This run uses the IHP SG13G2 PDK with a modified .lib file. The gates' delay, capacitance and power values were changed, so the results differ from those of the original IHP SG13G2. The other PDK files (.lef, .gds, wire RC) are unchanged.

==> config.mk <==
export PLATFORM = ihp-sg13g2
export DESIGN_NAME = scan_chain_ctrl_flat
export DESIGN_NICKNAME = d
export VERILOG_FILES = /design/src/rtl/scan_chain_ctrl_if.sv /design/src/rtl/scan_chain_ctrl.sv /design/src/flat_wrapper.sv
export SDC_FILE = /design/constraint.sdc
export NUM_CORES = 1
export LEC_CHECK = 0
export BUFFER_PORTS_ARGS = -buffer_cell sg13g2_buf_1
export CAP_MARGIN = 20
export CELL_PAD_IN_SITES_DETAIL_PLACEMENT = 1
export CELL_PAD_IN_SITES_GLOBAL_PLACEMENT = 2
export CORE_AREA = 20 20 167 126
export CTS_CLUSTER_DIAMETER = 100
export DETAILED_ROUTE_END_ITERATION = 6
export DIE_AREA = 0 0 187 146
export LIB_FILES = /design/modified/sg13g2_stdcell_typ_1p20V_25C.lib
export PLACE_DENSITY_LB_ADDON = 0.1
export SETUP_SLACK_MARGIN = 0.02
export SLEW_MARGIN = 20
export SYNTH_ARGS = -nofsm -noshare
export SYNTH_HDL_FRONTEND = slang
export SYNTH_SLANG_ARGS = --single-unit
==> constraint.sdc <==
create_clock -name clk -period 1.93 [get_ports clk]
set_clock_uncertainty 0.1 [all_clocks]
set_input_delay 0.193 -clock clk [delete_from_list [all_inputs] [get_ports clk]]
set_output_delay 0.193 -clock clk [all_outputs]
set_load 0.03 [all_outputs]
==> src/rtl/scan_chain_ctrl_if.sv <==
// Host-side command/response channel of the scan chain controller.
// The host is the master and the controller is the slave.
interface scan_chain_ctrl_if #(
   parameter int DW = 8
);
   logic          cmd_valid;
   logic          cmd_ready;
   logic [1:0]    cmd_op;
   logic [DW-1:0] cmd_arg;
   logic          rsp_valid;
   logic          rsp_ready;
   logic [DW-1:0] rsp_data;

   modport master (
      output cmd_valid, cmd_op, cmd_arg, rsp_ready,
      input  cmd_ready, rsp_valid, rsp_data
   );

   modport slave (
      input  cmd_valid, cmd_op, cmd_arg, rsp_ready,
      output cmd_ready, rsp_valid, rsp_data
   );
endinterface

==> src/rtl/scan_chain_ctrl.sv <==
// Scan chain sequencer: shifts data through the core's scan chain,
// single-steps, free-runs or halts the core on host byte commands.
module scan_chain_ctrl #(
   parameter int DW        = 8,
   parameter bit RESET_RUN = 1'b0
) (
   input  logic            clk,
   input  logic            rst,
   scan_chain_ctrl_if.slave bus,
   output logic            scan_en,
   output logic            scan_in,
   input  logic            scan_out,
   output logic            core_ena,
   output logic            busy
);

   localparam int CW = DW + 1;

   localparam logic [1:0] OP_SHIFT = 2'b00;
   localparam logic [1:0] OP_STEP  = 2'b01;
   localparam logic [1:0] OP_FREE  = 2'b10;
   localparam logic [1:0] OP_HALT  = 2'b11;

   typedef enum logic [2:0] {
      S_IDLE,
      S_FREE,
      S_SHIFT,
      S_STEP,
      S_RESP
   } state_t;

   localparam state_t S_RST = RESET_RUN ? S_FREE : S_IDLE;

   state_t        state_q;
   state_t        state_d;
   logic [1:0]    op_q;
   logic [1:0]    op_d;
   logic [CW-1:0] cnt_q;
   logic [DW-1:0] tx_q;
   logic [DW-1:0] rx_q;
   logic          accept;
   logic          last;

   logic ready_d;
   logic rsp_valid_d;
   logic scan_en_d;
   logic core_ena_d;
   logic busy_d;

   assign accept = bus.cmd_valid & bus.cmd_ready;
   assign last   = (cnt_q == CW'(1));
   assign op_d   = accept ? bus.cmd_op : op_q;

   always_ff @(posedge clk or posedge rst) begin
      if (rst) begin
         state_q <= S_RST;
      end else begin
         state_q <= state_d;
      end
   end

   always_comb begin
      state_d = state_q;
      unique case (state_q)
         S_IDLE, S_FREE: begin
            if (accept) begin
               unique case (bus.cmd_op)
                  OP_SHIFT: state_d = S_SHIFT;
                  OP_STEP:  state_d = S_STEP;
                  OP_FREE:  state_d = S_RESP;
                  OP_HALT:  state_d = S_RESP;
                  default:  state_d = S_RESP;
               endcase
            end
         end
         S_SHIFT, S_STEP: begin
            if (last) state_d = S_RESP;
         end
         S_RESP: begin
            if (bus.rsp_ready) begin
               state_d = (op_q == OP_FREE) ? S_FREE : S_IDLE;
            end
         end
         default: state_d = S_RST;
      endcase
   end

   // Outputs are registered, so decode them from the state being entered.
   always_comb begin
      ready_d     = (state_d == S_IDLE) || (state_d == S_FREE);
      rsp_valid_d = (state_d == S_RESP);
      scan_en_d   = (state_d == S_SHIFT);
      core_ena_d  = (state_d == S_FREE) || (state_d == S_STEP) ||
                    ((state_d == S_RESP) && (op_d == OP_FREE));
      busy_d      = (state_d == S_SHIFT) || (state_d == S_STEP) ||
                    (state_d == S_RESP);
   end

   always_ff @(posedge clk or posedge rst) begin
      if (rst) begin
         bus.cmd_ready <= 1'b1;
         bus.rsp_valid <= 1'b0;
         scan_en       <= 1'b0;
         core_ena      <= RESET_RUN;
         busy          <= 1'b0;
      end else begin
         bus.cmd_ready <= ready_d;
         bus.rsp_valid <= rsp_valid_d;
         scan_en       <= scan_en_d;
         core_ena      <= core_ena_d;
         busy          <= busy_d;
      end
   end

   always_ff @(posedge clk or posedge rst) begin
      if (rst) begin
         op_q         <= OP_SHIFT;
         cnt_q        <= '0;
         tx_q         <= '0;
         rx_q         <= '0;
         scan_in      <= 1'b0;
         bus.rsp_data <= '0;
      end else if (accept) begin
         op_q <= bus.cmd_op;
         unique case (bus.cmd_op)
            OP_SHIFT: begin
               cnt_q   <= CW'(DW);
               scan_in <= bus.cmd_arg[0];
               tx_q    <= bus.cmd_arg >> 1;
            end
            OP_STEP: begin
               cnt_q <= (bus.cmd_arg == '0) ? {1'b1, {DW{1'b0}}}
                                            : {1'b0, bus.cmd_arg};
            end
            default: begin
               bus.rsp_data <= {{(DW-2){1'b0}}, bus.cmd_op};
            end
         endcase
      end else if (state_q == S_SHIFT) begin
         // Tail bit is sampled before the chain shifts; LSB arrives first.
         rx_q    <= {scan_out, rx_q[DW-1:1]};
         cnt_q   <= cnt_q - CW'(1);
         tx_q    <= tx_q >> 1;
         scan_in <= last ? 1'b0 : tx_q[0];
         if (last) bus.rsp_data <= {scan_out, rx_q[DW-1:1]};
      end else if (state_q == S_STEP) begin
         cnt_q <= cnt_q - CW'(1);
         if (last) bus.rsp_data <= {{(DW-2){1'b0}}, op_q};
      end
   end

endmodule

==> src/flat_wrapper.sv <==
// flat-port wrapper written by rule: the top's interface ports become plain ports
module scan_chain_ctrl_flat 
#(
   parameter int DW        = 8,
   parameter bit RESET_RUN = 1'b0
)
  (clk, rst, scan_en, scan_in, scan_out, core_ena, busy, bus_cmd_valid, bus_cmd_op, bus_cmd_arg, bus_rsp_ready, bus_cmd_ready, bus_rsp_valid, bus_rsp_data);
  scan_chain_ctrl_if #(.DW(DW)) bus_i ();
  input  logic clk;
  input  logic rst;
  output logic scan_en;
  output logic scan_in;
  input  logic scan_out;
  output logic core_ena;
  output logic busy;
  input wire logic [$bits(bus_i.cmd_valid)-1:0] bus_cmd_valid;
  input wire logic [$bits(bus_i.cmd_op)-1:0] bus_cmd_op;
  input wire logic [$bits(bus_i.cmd_arg)-1:0] bus_cmd_arg;
  input wire logic [$bits(bus_i.rsp_ready)-1:0] bus_rsp_ready;
  output wire logic [$bits(bus_i.cmd_ready)-1:0] bus_cmd_ready;
  output wire logic [$bits(bus_i.rsp_valid)-1:0] bus_rsp_valid;
  output wire logic [$bits(bus_i.rsp_data)-1:0] bus_rsp_data;
  assign bus_i.cmd_valid = bus_cmd_valid;
  assign bus_i.cmd_op = bus_cmd_op;
  assign bus_i.cmd_arg = bus_cmd_arg;
  assign bus_i.rsp_ready = bus_rsp_ready;
  assign bus_cmd_ready = bus_i.cmd_ready;
  assign bus_rsp_valid = bus_i.rsp_valid;
  assign bus_rsp_data = bus_i.rsp_data;
  scan_chain_ctrl #(.DW(DW), .RESET_RUN(RESET_RUN)) u_core (.clk(clk), .rst(rst), .bus(bus_i), .scan_en(scan_en), .scan_in(scan_in), .scan_out(scan_out), .core_ena(core_ena), .busy(busy));
endmodule
==> ihp-sg13g2_excerpts/config.mk <==
# Some lines of ihp-sg13g2/config.mk
# A value set with ?= is a default, which the design's own settings replace.
export DONT_USE_CELLS += \
sg13g2_lgcp_1 \
sg13g2_sighold \
sg13g2_slgcp_1 \
sg13g2_dfrbp_2
export CORE_MARGIN ?= 17.5
export PLACE_DENSITY ?= 0.65
export MIN_ROUTING_LAYER    ?= Metal2
export MAX_ROUTING_LAYER    ?= Metal5
==> ihp-sg13g2_excerpts/tech.lef <==
# Some lines of ihp-sg13g2/lef/sg13g2_tech.lef
LAYER Metal1
  TYPE ROUTING ;
  DIRECTION HORIZONTAL ;
  PITCH 0.42 ;
  WIDTH 0.16 ;
END Metal1
LAYER Metal2
  TYPE ROUTING ;
  DIRECTION VERTICAL ;
  PITCH 0.48 ;
  WIDTH 0.20 ;
END Metal2
LAYER Metal3
  TYPE ROUTING ;
  DIRECTION HORIZONTAL ;
  PITCH 0.42 ;
  WIDTH 0.20 ;
END Metal3
LAYER Metal4
  TYPE ROUTING ;
  DIRECTION VERTICAL ;
  PITCH 0.48 ;
  WIDTH 0.20 ;
END Metal4
LAYER Metal5
  TYPE ROUTING ;
  DIRECTION HORIZONTAL ;
  PITCH 0.42 ;
  WIDTH 0.20 ;
END Metal5
# Some lines of ihp-sg13g2/lef/sg13g2_stdcell.lef
SITE CoreSite
  CLASS CORE ;
  SIZE 0.48 BY 3.78 ;
END CoreSite
==> ihp-sg13g2_excerpts/setRC.tcl <==
# Some lines of ihp-sg13g2/setRC.tcl
# Resistance in kohm and capacitance in pF, per um of wire. Final timing uses extracted values instead.
set_layer_rc -layer Metal2 -resistance 2.53519E-03 -capacitance 1.69121E-04
set_layer_rc -layer Metal3 -resistance 1.54329E-03 -capacitance 1.82832E-04
set_layer_rc -layer Metal4 -resistance 6.31424E-04 -capacitance 1.66454E-04
set_layer_rc -layer Metal5 -resistance 6.84051E-04 -capacitance 8.57431E-05
set_wire_rc -signal -resistance 2.07259E-03 -capacitance 1.73072E-04
set_wire_rc -clock -resistance 2.48603E-03 -capacitance 1.44812E-04
==> ihp-sg13g2_excerpts/modified/cells.lib <==
/* modified .lib: these are not the original PDK's values */
/* An excerpt, not the whole library; the values are the modified ones that the flow read. It holds,
   for a selection of cell families, the type with the most total area after synthesis. It also
   covers part of the worst setup path after synthesis. Delay tables are given for some arcs of that
   path, cut to the rows and columns near its slews and loads. Where several tables fit an arc's
   edges, the slowest sets its delay; tables that set no delay on this path are left out. Further
   tables are examples, with their first few index points only. Other cells, attributes and tables
   are omitted. */
/* /design/modified/sg13g2_stdcell_typ_1p20V_25C.lib (modified) */
library (sg13g2_stdcell_typ_1p20V_25C) {
  delay_model : table_lookup;
  capacitive_load_unit (1,pf);
  leakage_power_unit : "1pW";
  time_unit : "1ns";
  voltage_unit : "1V";
  nom_voltage : 1.2;
  power_lut_template (POWER_7x7ds1) {
    variable_1 : input_transition_time;
    variable_2 : total_output_net_capacitance;
  }
  lu_table_template (TIMING_DELAY_7x7ds1) {
    variable_1 : input_net_transition;
    variable_2 : total_output_net_capacitance;
  }
  power_lut_template (passive_POWER_7x1ds1) {
    variable_1 : input_transition_time;
  }
  cell (sg13g2_a22oi_1) {
    area : 10.8486;
    cell_leakage_power : 104.149;
    pin (Y) {
      direction : "output";
      function : "!((A1*A2)+(B1*B2))";
      timing () {
        related_pin : "A1";
        timing_sense : negative_unate;
        timing_type : combinational;
        cell_rise (TIMING_DELAY_7x7ds1) {
          index_1 ("0.0186, 0.0966, 0.174");
          index_2 ("0.001, 0.0234, 0.039");
          values ( \
            "0.0432602, 0.14844, 0.220593", \
            "0.0656224, 0.175085, 0.247536", \
            "0.0789204, 0.197263, 0.270362" \
          );
        }
      }
    }
    pin (A1) {
      direction : "input";
      capacitance : 0.00341397;
    }
    pin (A2) {
      direction : "input";
      capacitance : 0.00340526;
    }
    pin (B1) {
      direction : "input";
      capacitance : 0.00334166;
    }
    pin (B2) {
      direction : "input";
      capacitance : 0.00331693;
    }
  }
  cell (sg13g2_and2_1) {
    area : 9.072;
    cell_leakage_power : 136.234;
    pin (X) {
      direction : "output";
      function : "(A*B)";
      timing () {
        related_pin : "A";
        timing_sense : positive_unate;
        timing_type : combinational;
        cell_rise (TIMING_DELAY_7x7ds1) {
          index_1 ("0.0186, 0.0966, 0.174");
          index_2 ("0.001, 0.0234, 0.039");
          values ( \
            "0.0742532, 0.151292, 0.200239", \
            "0.110306, 0.188434, 0.237297", \
            "0.133964, 0.213018, 0.262134" \
          );
        }
      }
    }
    pin (A) {
      direction : "input";
      capacitance : 0.0020849;
    }
    pin (B) {
      direction : "input";
      capacitance : 0.00207962;
    }
  }
  cell (sg13g2_buf_4) {
    area : 14.5152;
    pin (X) {
      direction : "output";
      function : "A";
      timing () {
        related_pin : "A";
        timing_sense : positive_unate;
        timing_type : combinational;
        cell_fall (TIMING_DELAY_7x7ds1) {
          index_1 ("0.0966, 0.174");
          index_2 ("0.001, 0.0936, 0.156");
          values ( \
            "0.116819, 0.193114, 0.234731", \
            "0.145694, 0.224431, 0.26601" \
          );
        }
      }
    }
    pin (A) {
      direction : "input";
      capacitance : 0.00348002;
    }
  }
  cell (sg13g2_buf_8) {
    area : 23.5872;
    cell_leakage_power : 1045.96;
    pin (X) {
      direction : "output";
      function : "A";
    }
    pin (A) {
      direction : "input";
      capacitance : 0.00805183;
    }
  }
  cell (sg13g2_dfrbpq_1) {
    area : 48.9888;
    cell_leakage_power : 714.722;
    pin (Q) {
      direction : "output";
      function : "IQ";
      timing () {
        related_pin : "CLK";
        timing_sense : non_unate;
        timing_type : rising_edge;
        cell_fall (TIMING_DELAY_7x7ds1) {
          index_1 ("0.0186, 0.0966");
          index_2 ("0.0234, 0.039");
          values ( \
            "0.227939, 0.265667", \
            "0.26907, 0.306947" \
          );
        }
      }
    }
    pin (CLK) {
      direction : "input";
      capacitance : 0.00335131;
      internal_power () {
        rise_power (passive_POWER_7x1ds1) {
          index_1 ("0.0186, 0.0966, 0.174");
          values ( \
            "0.0175644, 0.0169502, 0.0169922" \
          );
        }
      }
    }
    pin (D) {
      direction : "input";
      capacitance : 0.00171774;
    }
    pin (RESET_B) {
      direction : "input";
      capacitance : 0.00615486;
    }
    ff (IQ,IQN) {
      clear : "RESET_B'";
      clocked_on : "CLK";
      next_state : "D";
    }
  }
  cell (sg13g2_inv_1) {
    area : 5.4432;
    cell_leakage_power : 48.5125;
    pin (Y) {
      direction : "output";
      function : "!(A)";
      timing () {
        related_pin : "A";
        timing_sense : negative_unate;
        timing_type : combinational;
        cell_rise (TIMING_DELAY_7x7ds1) {
          index_1 ("0.0186, 0.0966, 0.174");
          index_2 ("0.001, 0.0234, 0.039");
          values ( \
            "0.0152179, 0.0628237, 0.0948214", \
            "0.0294767, 0.0942605, 0.127533", \
            "0.0365999, 0.119162, 0.156315" \
          );
        }
      }
    }
    pin (A) {
      direction : "input";
      capacitance : 0.0028101;
    }
  }
  cell (sg13g2_mux2_1) {
    area : 18.144;
    cell_leakage_power : 211.852;
    pin (X) {
      direction : "output";
      function : "(!S*A0)+(S*A1)";
      timing () {
        related_pin : "S";
        timing_sense : negative_unate;
        timing_type : combinational;
        when : "(A0 * !A1)";
        cell_fall (TIMING_DELAY_7x7ds1) {
          index_1 ("0.174, 0.3294");
          index_2 ("0.001, 0.0234");
          values ( \
            "0.204862, 0.274702", \
            "0.237209, 0.307149" \
          );
        }
      }
      internal_power () {
        related_pin : "S";
        rise_power (POWER_7x7ds1) {
          index_1 ("0.0186, 0.0966, 0.174");
          index_2 ("0.001, 0.0234, 0.039");
          values ( \
            "0.015612, 0.0162667, 0.016314", \
            "0.0154549, 0.0160764, 0.0161768", \
            "0.0154013, 0.0159009, 0.0160069" \
          );
        }
      }
    }
    pin (A0) {
      direction : "input";
      capacitance : 0.00275274;
    }
    pin (A1) {
      direction : "input";
      capacitance : 0.00285576;
    }
    pin (S) {
      direction : "input";
      capacitance : 0.00499981;
    }
  }
  cell (sg13g2_nand2b_1) {
    area : 9.072;
    pin (Y) {
      direction : "output";
      function : "!(!A_N*B)";
      timing () {
        related_pin : "A_N";
        timing_sense : positive_unate;
        timing_type : combinational;
        cell_fall (TIMING_DELAY_7x7ds1) {
          index_1 ("0.0186, 0.0966");
          index_2 ("0.001, 0.0234");
          values ( \
            "0.0482407, 0.122188", \
            "0.0730407, 0.147445" \
          );
        }
      }
    }
    pin (A_N) {
      direction : "input";
      capacitance : 0.00186101;
    }
    pin (B) {
      direction : "input";
      capacitance : 0.00251106;
    }
  }
  cell (sg13g2_nand3_1) {
    area : 9.072;
    cell_leakage_power : 99.3907;
    pin (Y) {
      direction : "output";
      function : "!(A*B*C)";
    }
    pin (A) {
      direction : "input";
      capacitance : 0.00239021;
    }
    pin (B) {
      direction : "input";
      capacitance : 0.00249788;
    }
    pin (C) {
      direction : "input";
      capacitance : 0.00247271;
    }
  }
  cell (sg13g2_nor2_1) {
    area : 7.2576;
    cell_leakage_power : 128.531;
    pin (Y) {
      direction : "output";
      function : "!(A+B)";
    }
    pin (A) {
      direction : "input";
      capacitance : 0.00319271;
    }
    pin (B) {
      direction : "input";
      capacitance : 0.00306501;
    }
  }
  cell (sg13g2_nor3_2) {
    area : 16.3296;
    pin (Y) {
      direction : "output";
      function : "!(A+B+C)";
      timing () {
        related_pin : "C";
        timing_sense : negative_unate;
        timing_type : combinational;
        cell_rise (TIMING_DELAY_7x7ds1) {
          index_1 ("0.0186, 0.0966, 0.174");
          index_2 ("0.001, 0.0468");
          values ( \
            "0.0347234, 0.190144", \
            "0.0521455, 0.212129", \
            "0.0628433, 0.235086" \
          );
        }
      }
    }
    pin (A) {
      direction : "input";
      capacitance : 0.00604767;
    }
    pin (B) {
      direction : "input";
      capacitance : 0.00603939;
    }
    pin (C) {
      direction : "input";
      capacitance : 0.00585044;
    }
  }
  cell (sg13g2_o21ai_1) {
    area : 9.072;
    cell_leakage_power : 105.111;
    pin (Y) {
      direction : "output";
      function : "!((A1+A2)*B1)";
      timing () {
        related_pin : "A1";
        timing_sense : negative_unate;
        timing_type : combinational;
        cell_rise (TIMING_DELAY_7x7ds1) {
          index_1 ("0.0186, 0.0966");
          index_2 ("0.001, 0.0234");
          values ( \
            "0.0474575, 0.158775", \
            "0.0676973, 0.181783" \
          );
        }
      }
      internal_power () {
        related_pin : "B1";
        rise_power (POWER_7x7ds1) {
          index_1 ("0.0186, 0.0966");
          index_2 ("0.001, 0.0234, 0.039");
          values ( \
            "0.0032624, 0.00425173, 0.00423704", \
            "0.00296696, 0.00379705, 0.00387212" \
          );
        }
      }
    }
    pin (A1) {
      direction : "input";
      capacitance : 0.00364127;
    }
    pin (A2) {
      direction : "input";
      capacitance : 0.00360785;
    }
    pin (B1) {
      direction : "input";
      capacitance : 0.0034664;
    }
  }
  cell (sg13g2_or2_1) {
    area : 9.072;
    cell_leakage_power : 149.363;
    pin (X) {
      direction : "output";
      function : "(A+B)";
      timing () {
        related_pin : "A";
        timing_sense : positive_unate;
        timing_type : combinational;
        cell_rise (TIMING_DELAY_7x7ds1) {
          index_1 ("0.0186, 0.0966");
          index_2 ("0.001, 0.0234");
          values ( \
            "0.0648217, 0.140692", \
            "0.10756, 0.184032" \
          );
        }
      }
    }
    pin (A) {
      direction : "input";
      capacitance : 0.00254281;
    }
    pin (B) {
      direction : "input";
      capacitance : 0.00236603;
    }
  }
}
Results with the modified .lib:
== Yosys cells after proc, flatten, opt, wreduce, memory -nomap -nowiden ==
Index checks and enable logic that the tools add are counted.
Cells by class
  bitwise gates (word level): 2
  equal/unequal tests: 17
  divide/modulo/power cells: 0
  magnitude comparators: 0
  add/sub/neg operators: 1
  mux-type cells: 25
  reductions and logical operators: 21
  shift-type cells: 0
  $mul: 0
Operator list (count)
  $mux W8: 9
  $mux W9: 4
  $pmux W3 S3: 2
  $pmux W9 S2: 1
  $eq A3 B2 Y1 const B: 4
  $eq A9 B1 Y1 const B: 1
  $mux W3: 3
  $sub A9 B1 Y9 const B: 1
  $eq A2 B2 Y1 const B: 4
  $logic_not A8 Y1: 1
  $reduce_or A2 Y1: 4
  $eq A3 B1 Y1 const B: 2
  $eq A3 B3 Y1 const B: 2
  $logic_not A3 Y1: 2
  $reduce_and A2 Y1: 3
  $logic_or A1 B1 Y1: 5
  $mux W1: 5
  $ne A2 B2 Y1 const B: 2
  $reduce_bool A2 Y1: 2
  $ne A3 B3 Y1 const B: 1
  $reduce_and A3 Y1: 1
  $reduce_bool A3 Y1: 1
  $eq A2 B1 Y1 const B: 1
  $logic_not A2 Y1: 1
  other kinds (4): 4
Storage, ports and cells
  word-level logic and storage cells: 78
  output and inout bits: 14
  register bits after elaboration: 44
  memories kept: 0
  input port bits: 15
  memory bits (read-only): 0
  latch bits: 0
  memory bits (writable): 0

== Depth between registers and ports, before layout ==
  word-level depth: 8
  mapped depth: 7
  mapped depth without buffers: 5

== Worst setup path after synthesis ==
OpenSTA, ideal clock, no wires.
  kind: reg-to-reg
  from: reg, netlist name u_core.bus.rsp_valid
  to: reg, netlist name u_core.bus.rsp_data[1]
  slack: 686 ps
  setup time: 136 ps
  path buffers: 1
  stages on the path, launching flop included: 6
  clock period less this slack: 1244 ps
  arrival: 1008 ps
  data required time: 1694 ps
  cells stage by stage: dfrbpq_1 > buf_4 > nand2b_1 > nor3_2 > mux2_1 > mux2_2

== Final worst setup path ==
  from: reg, netlist name u_core.bus.cmd_ready
  to: reg u_core.cnt_q[7]
Between the ends
  cells in the longest elaborated chain, start to end: 3
  elaborated cells on any way between the ends: 5
  classes of those cells: eq/ne: 1; mux: 1; bitwise: 1; reduce/logical: 2
Ends and longest elaborated chain
  $and A1 B1 Y1 (*): RTL line scan_chain_ctrl.sv:50  | assign accept = bus.cmd_valid & bus.cmd_ready;
  $ne A3 B3 Y1 (no line) or $reduce_bool A3 Y1 (tied branches)
  $reduce_and A2 Y1 (no line)
  to (signal assigned): RTL line scan_chain_ctrl.sv:127  | cnt_q <= CW'(DW);
  to (signal assigned): RTL line scan_chain_ctrl.sv:132  | cnt_q <= (bus.cmd_arg == '0) ? {1'b1, {DW{1'b0}}}
  to (signal assigned): RTL line scan_chain_ctrl.sv:142  | cnt_q <= cnt_q - CW'(1);
  to (decl): RTL line scan_chain_ctrl.sv:38  | logic [CW-1:0] cnt_q;
Mark *: on every way between the ends. The rest lies on a longest branch, timed or not.
A chain may end at the register's enable or synchronous reset.

== The excerpt's cells in the synthesized netlist ==
Cells by type
  dfrbpq_1: count 41, area of all instances 2008.5 um^2
  mux2_1: count 22, area of all instances 399.2 um^2
  o21ai_1: count 24, area of all instances 217.7 um^2
  nand3_1: count 12, area of all instances 108.9 um^2
  inv_1: count 16, area of all instances 87.1 um^2
  a22oi_1: count 7, area of all instances 75.9 um^2
  nor2_1: count 10, area of all instances 72.6 um^2
  buf_8: count 3, area of all instances 70.8 um^2
  nor3_2: count 2, area of all instances 32.7 um^2
  buf_4: count 2, area of all instances 29.0 um^2
  and2_1: count 3, area of all instances 27.2 um^2
  nand2b_1: count 3, area of all instances 27.2 um^2
  or2_1: count 1, area of all instances 9.1 um^2
  types not in the excerpt (15): count 54, area of all instances 540.7 um^2
  all cells: count 200, area of all instances 3706.6 um^2

== Worst setup path after synthesis, arc by arc ==
OpenSTA, ideal clock, no wires.
Launch
  kind: reg-to-reg
  launch clock arrival: 0.0000 ns
Arcs
  dfrbpq_1: arc CLK -> Q, transitions rise -> fall, input transition 0.0000 ns, load 0.0333 pF, cell delay 0.2421 ns
  buf_4: arc A -> X, transitions fall -> fall, input transition 0.1180 ns, load 0.0324 pF, cell delay 0.1509 ns
  nand2b_1: arc A_N -> Y, transitions fall -> fall, input transition 0.0494 ns, load 0.0149 pF, cell delay 0.1040 ns
  nor3_2: arc C -> Y, transitions fall -> rise, input transition 0.0779 ns, load 0.0344 pF, cell delay 0.1639 ns
  mux2_1: arc S -> X, transitions rise -> fall, input transition 0.1869 ns, load 0.0028 pF, cell delay 0.2132 ns
  mux2_2: arc A1 -> X, transitions fall -> fall, input transition 0.0372 ns, load 0.0017 pF, cell delay 0.1340 ns
End of the path
  arrival: 1.0081 ns
  data required time: 1.6943 ns
  slack: 0.6861 ns

Results with the modified .lib:
==> results.ini <==
[route]
first_pass_iters=3
num_vias=1567
dr_wl_metal4_microns=10
dr_wl_metal3_microns=4040
wl_per_cell_microns=31.4
postRouteWirelength_microns=7970
ant_nets=0
routed.top_layer=Metal4
drc=0
wl_metal2_microns=3920
drt_iter0_drc=59
viasPerCell=6.17

[sta]
rsz0062_at_grt=false
slew_violations=0
worst_pin_slew_ns=0.338
hold_violations=0
hold_slack_ns=0.0616
post-route-min-period_ns=1.35
fmax_ghz=0.743
fin_ws_ns=0.584
maxSlewHeadroom_pct=86.5
drv_fanout=0
finalCritPeriodShare_pct=69.8
fin_setup_tns_ns=0
setup_viol=0

[min_path]
hold_path_end=u_core.bus.rsp_data[7]
hold_class=input pin to register
hold_depth=3
min_from=scan_out

[synth]
synth_common_cells=dfrbpq_1, o21ai_1, mux2_1
synth_area_sq_um=3710
synth_fp_nets=215
synth_comb_area_leader=simple AND/OR/NAND/NOR gates
synth_ff_type=dfrbpq_1
ys_seq_elements=41
synthMuxAreaShare_pct=11.8
yosys_warnings=1
seq_area_frac_synth_pct=54.2
syn_inst=200
netlist_top_cells_area=dfrbpq_1, mux2_1, o21ai_1, nand3_1, nand2_1
synth_xor_xnor_area_share_pct=0
yosysUniqueCellTypes=28
synth_compound_area_share_pct=12.0
synth_most_common_cell=dfrbpq_1
netlist.area_leader.share_pct=54.2
yosysTopAreaCell=dfrbpq_1
synth-simple-area-share_pct=16.3
syn_avg_cell_area_sq_um=18.5

[cells_and_area]
diodes=0
fillers=1075
area_growth_pct=14.1
drive_gt1_share_pct=9.45
fin_nets=264
seqCellArea_sq_um=2010
multi_input_area_sq_um=1490

[worst_setup_path]
startpoint_type=register
rr_startpoint=u_core.bus.cmd_ready
path_class=register to register
reg2reg_to=u_core.cnt_q[7]
crit_arrival_ns=1.33
cp_max_fo=7
critical_path.cell_chain=nand2b_1 > buf_1 > mux2_1 > buf_1 > o21ai_1 > o21ai_1
worstSetupEndpointType=register
slowest_stage=mux2_1
r2r_slack_ns=0.58
worstRegToRegCells=6
required_ns=1.91
max_stage_delay_ns=0.26

[power_and_ir_drop]
max-vdd-ir-drop_v=0.00772
power_density_nw_per_um2=1230
total_power_mw=5.20
p_leak_nw=654

[cts]
h-tree-depth=3
cts_buffers=9
clk_path_buf_depth=2
clockRootBuffer=buf_8
cts_setup_buffers=0
cts_tree=built
clk_latency_ns=0.21
cts_sinks=41
hold_buffers=0
cts_resized=0
clkSlewWorstSetupHoldPaths_ns=0.04

[floorplanning]
die_w_microns=187
start_util_pct=24.8
dieArea_sq_um=27300
chipHeight_microns=146
ios=29
tapCellCount=0
row_count=27
core-area_sq_um=14900

[global_routing]
grt_start_max_net_pins=9
grt_pass1_vias=1891
grt_antenna_before_repair=0
grt_overflow=0
grt.total_usage_pct=4.24
grt_pass1_wl_microns=12700

[place]
hpwl_microns=6090
gp_congestion=0.473
dp_slack_ns=0.522
portBuffers=28

[job]
max_cap_viol_count=0

[status]
status=finished, final reports clean

## state kept, by name, summed over array words and instances (netlist names)
register	count
u_core.op_q	2
u_core.bus.rsp_data	8
u_core.scan_en	1
u_core.rx_q	7
u_core.cnt_q	9
u_core.bus.cmd_ready	1
u_core.busy	1
u_core.bus.rsp_valid	1
u_core.state_q	2
u_core.core_ena	1
u_core.tx_q	7
u_core.scan_in	1
## layout make-up
cell class	count	area share, %
sequential	41	47.5
multi-input combinational	135	35.1
timing repair buffer	46	7.89
clock buffer	16	7.42
inverter	16	2.06
## metrics by stage
step / instances / instance area (sq um) / util (%)
floorplan: 200 / 3710 / -
global route: 254 / 4230 / 28.3
global placement: 238 / 3920 / 26.2
finish: 254 / 4230 / 28.3
detailed placement: 238 / 3920 / 26.2
CTS: 254 / 4230 / 28.3
## how the worst max path moves through the flow
| stage | start | endpoint | slack (ns) | depth (start not counted) |
|---|---|---|---|---|
| after floorplan | u_core.bus.rsp_valid | u_core.bus.rsp_data[1] | 0.69 | 5 |
| after global placement | bus_cmd_valid | u_core.bus.rsp_data[7] | 0.50 | 7 |
| after detailed placement | bus_cmd_valid | u_core.tx_q[0] | 0.52 | 6 |
| after CTS | u_core.bus.rsp_valid | u_core.tx_q[0] | 0.55 | 5 |
| after global routing | u_core.state_q[1] | u_core.bus.rsp_data[6] | 0.45 | 6 |
| final | u_core.bus.cmd_ready | u_core.cnt_q[7] | 0.58 | 6 |
## placed cells by master, fill, tap and decap left out, types with 2 or more instances in the layout
cell type and instances:
a21o_1 5, dfrbpq_1 41, buf_8 9, nor2_1 10
and2_1 3, buf_1 46, buf_4 7, mux2_2 2
mux2_1 22, o21ai_1 24, nor3_2 2, a21oi_1 8
nand2b_1 3, a22oi_1 7, nand2_1 14, nand4_1 3
inv_1 16, nor2b_1 5, nor3_1 6, nand3_1 12
nor2_2 2, nor4_1 2
## per-layer routing
metal | vias to the layer above | GRT usage [%]
Metal5 | - | 0
Metal4 | 0 | 0
Metal3 | 4 | 7.84
Metal2 | 720 | 9.21
Metal1 | 843 | -
## kinds of logic after synthesis
family | Yosys count
and+or+nand+nor | 66
AOI/OAI and AO/OA | 45
DFF | 41
muxes | 24
buffers and inverters | 24
## critical path, delay by kind of cell (launching register included)
kind / cells / cell delay [ns]
simple gates: 1 / 0.14
buf+inv: 2 / 0.38
mux: 1 / 0.26
flops: 1 / 0.21
compound gates: 2 / 0.13
## where the power goes
| group | internal (mW) | switching, mW | total, mW |
|---|---|---|---|
| registers | 2.67 | 0.166 | 2.83 |
| clock network | 0.713 | 0.269 | 0.982 |
| logic | 0.798 | 0.591 | 1.39 |
| total | 4.18 | 1.03 | 5.20 |
Note: power is estimated with default switching activity, not from simulation.
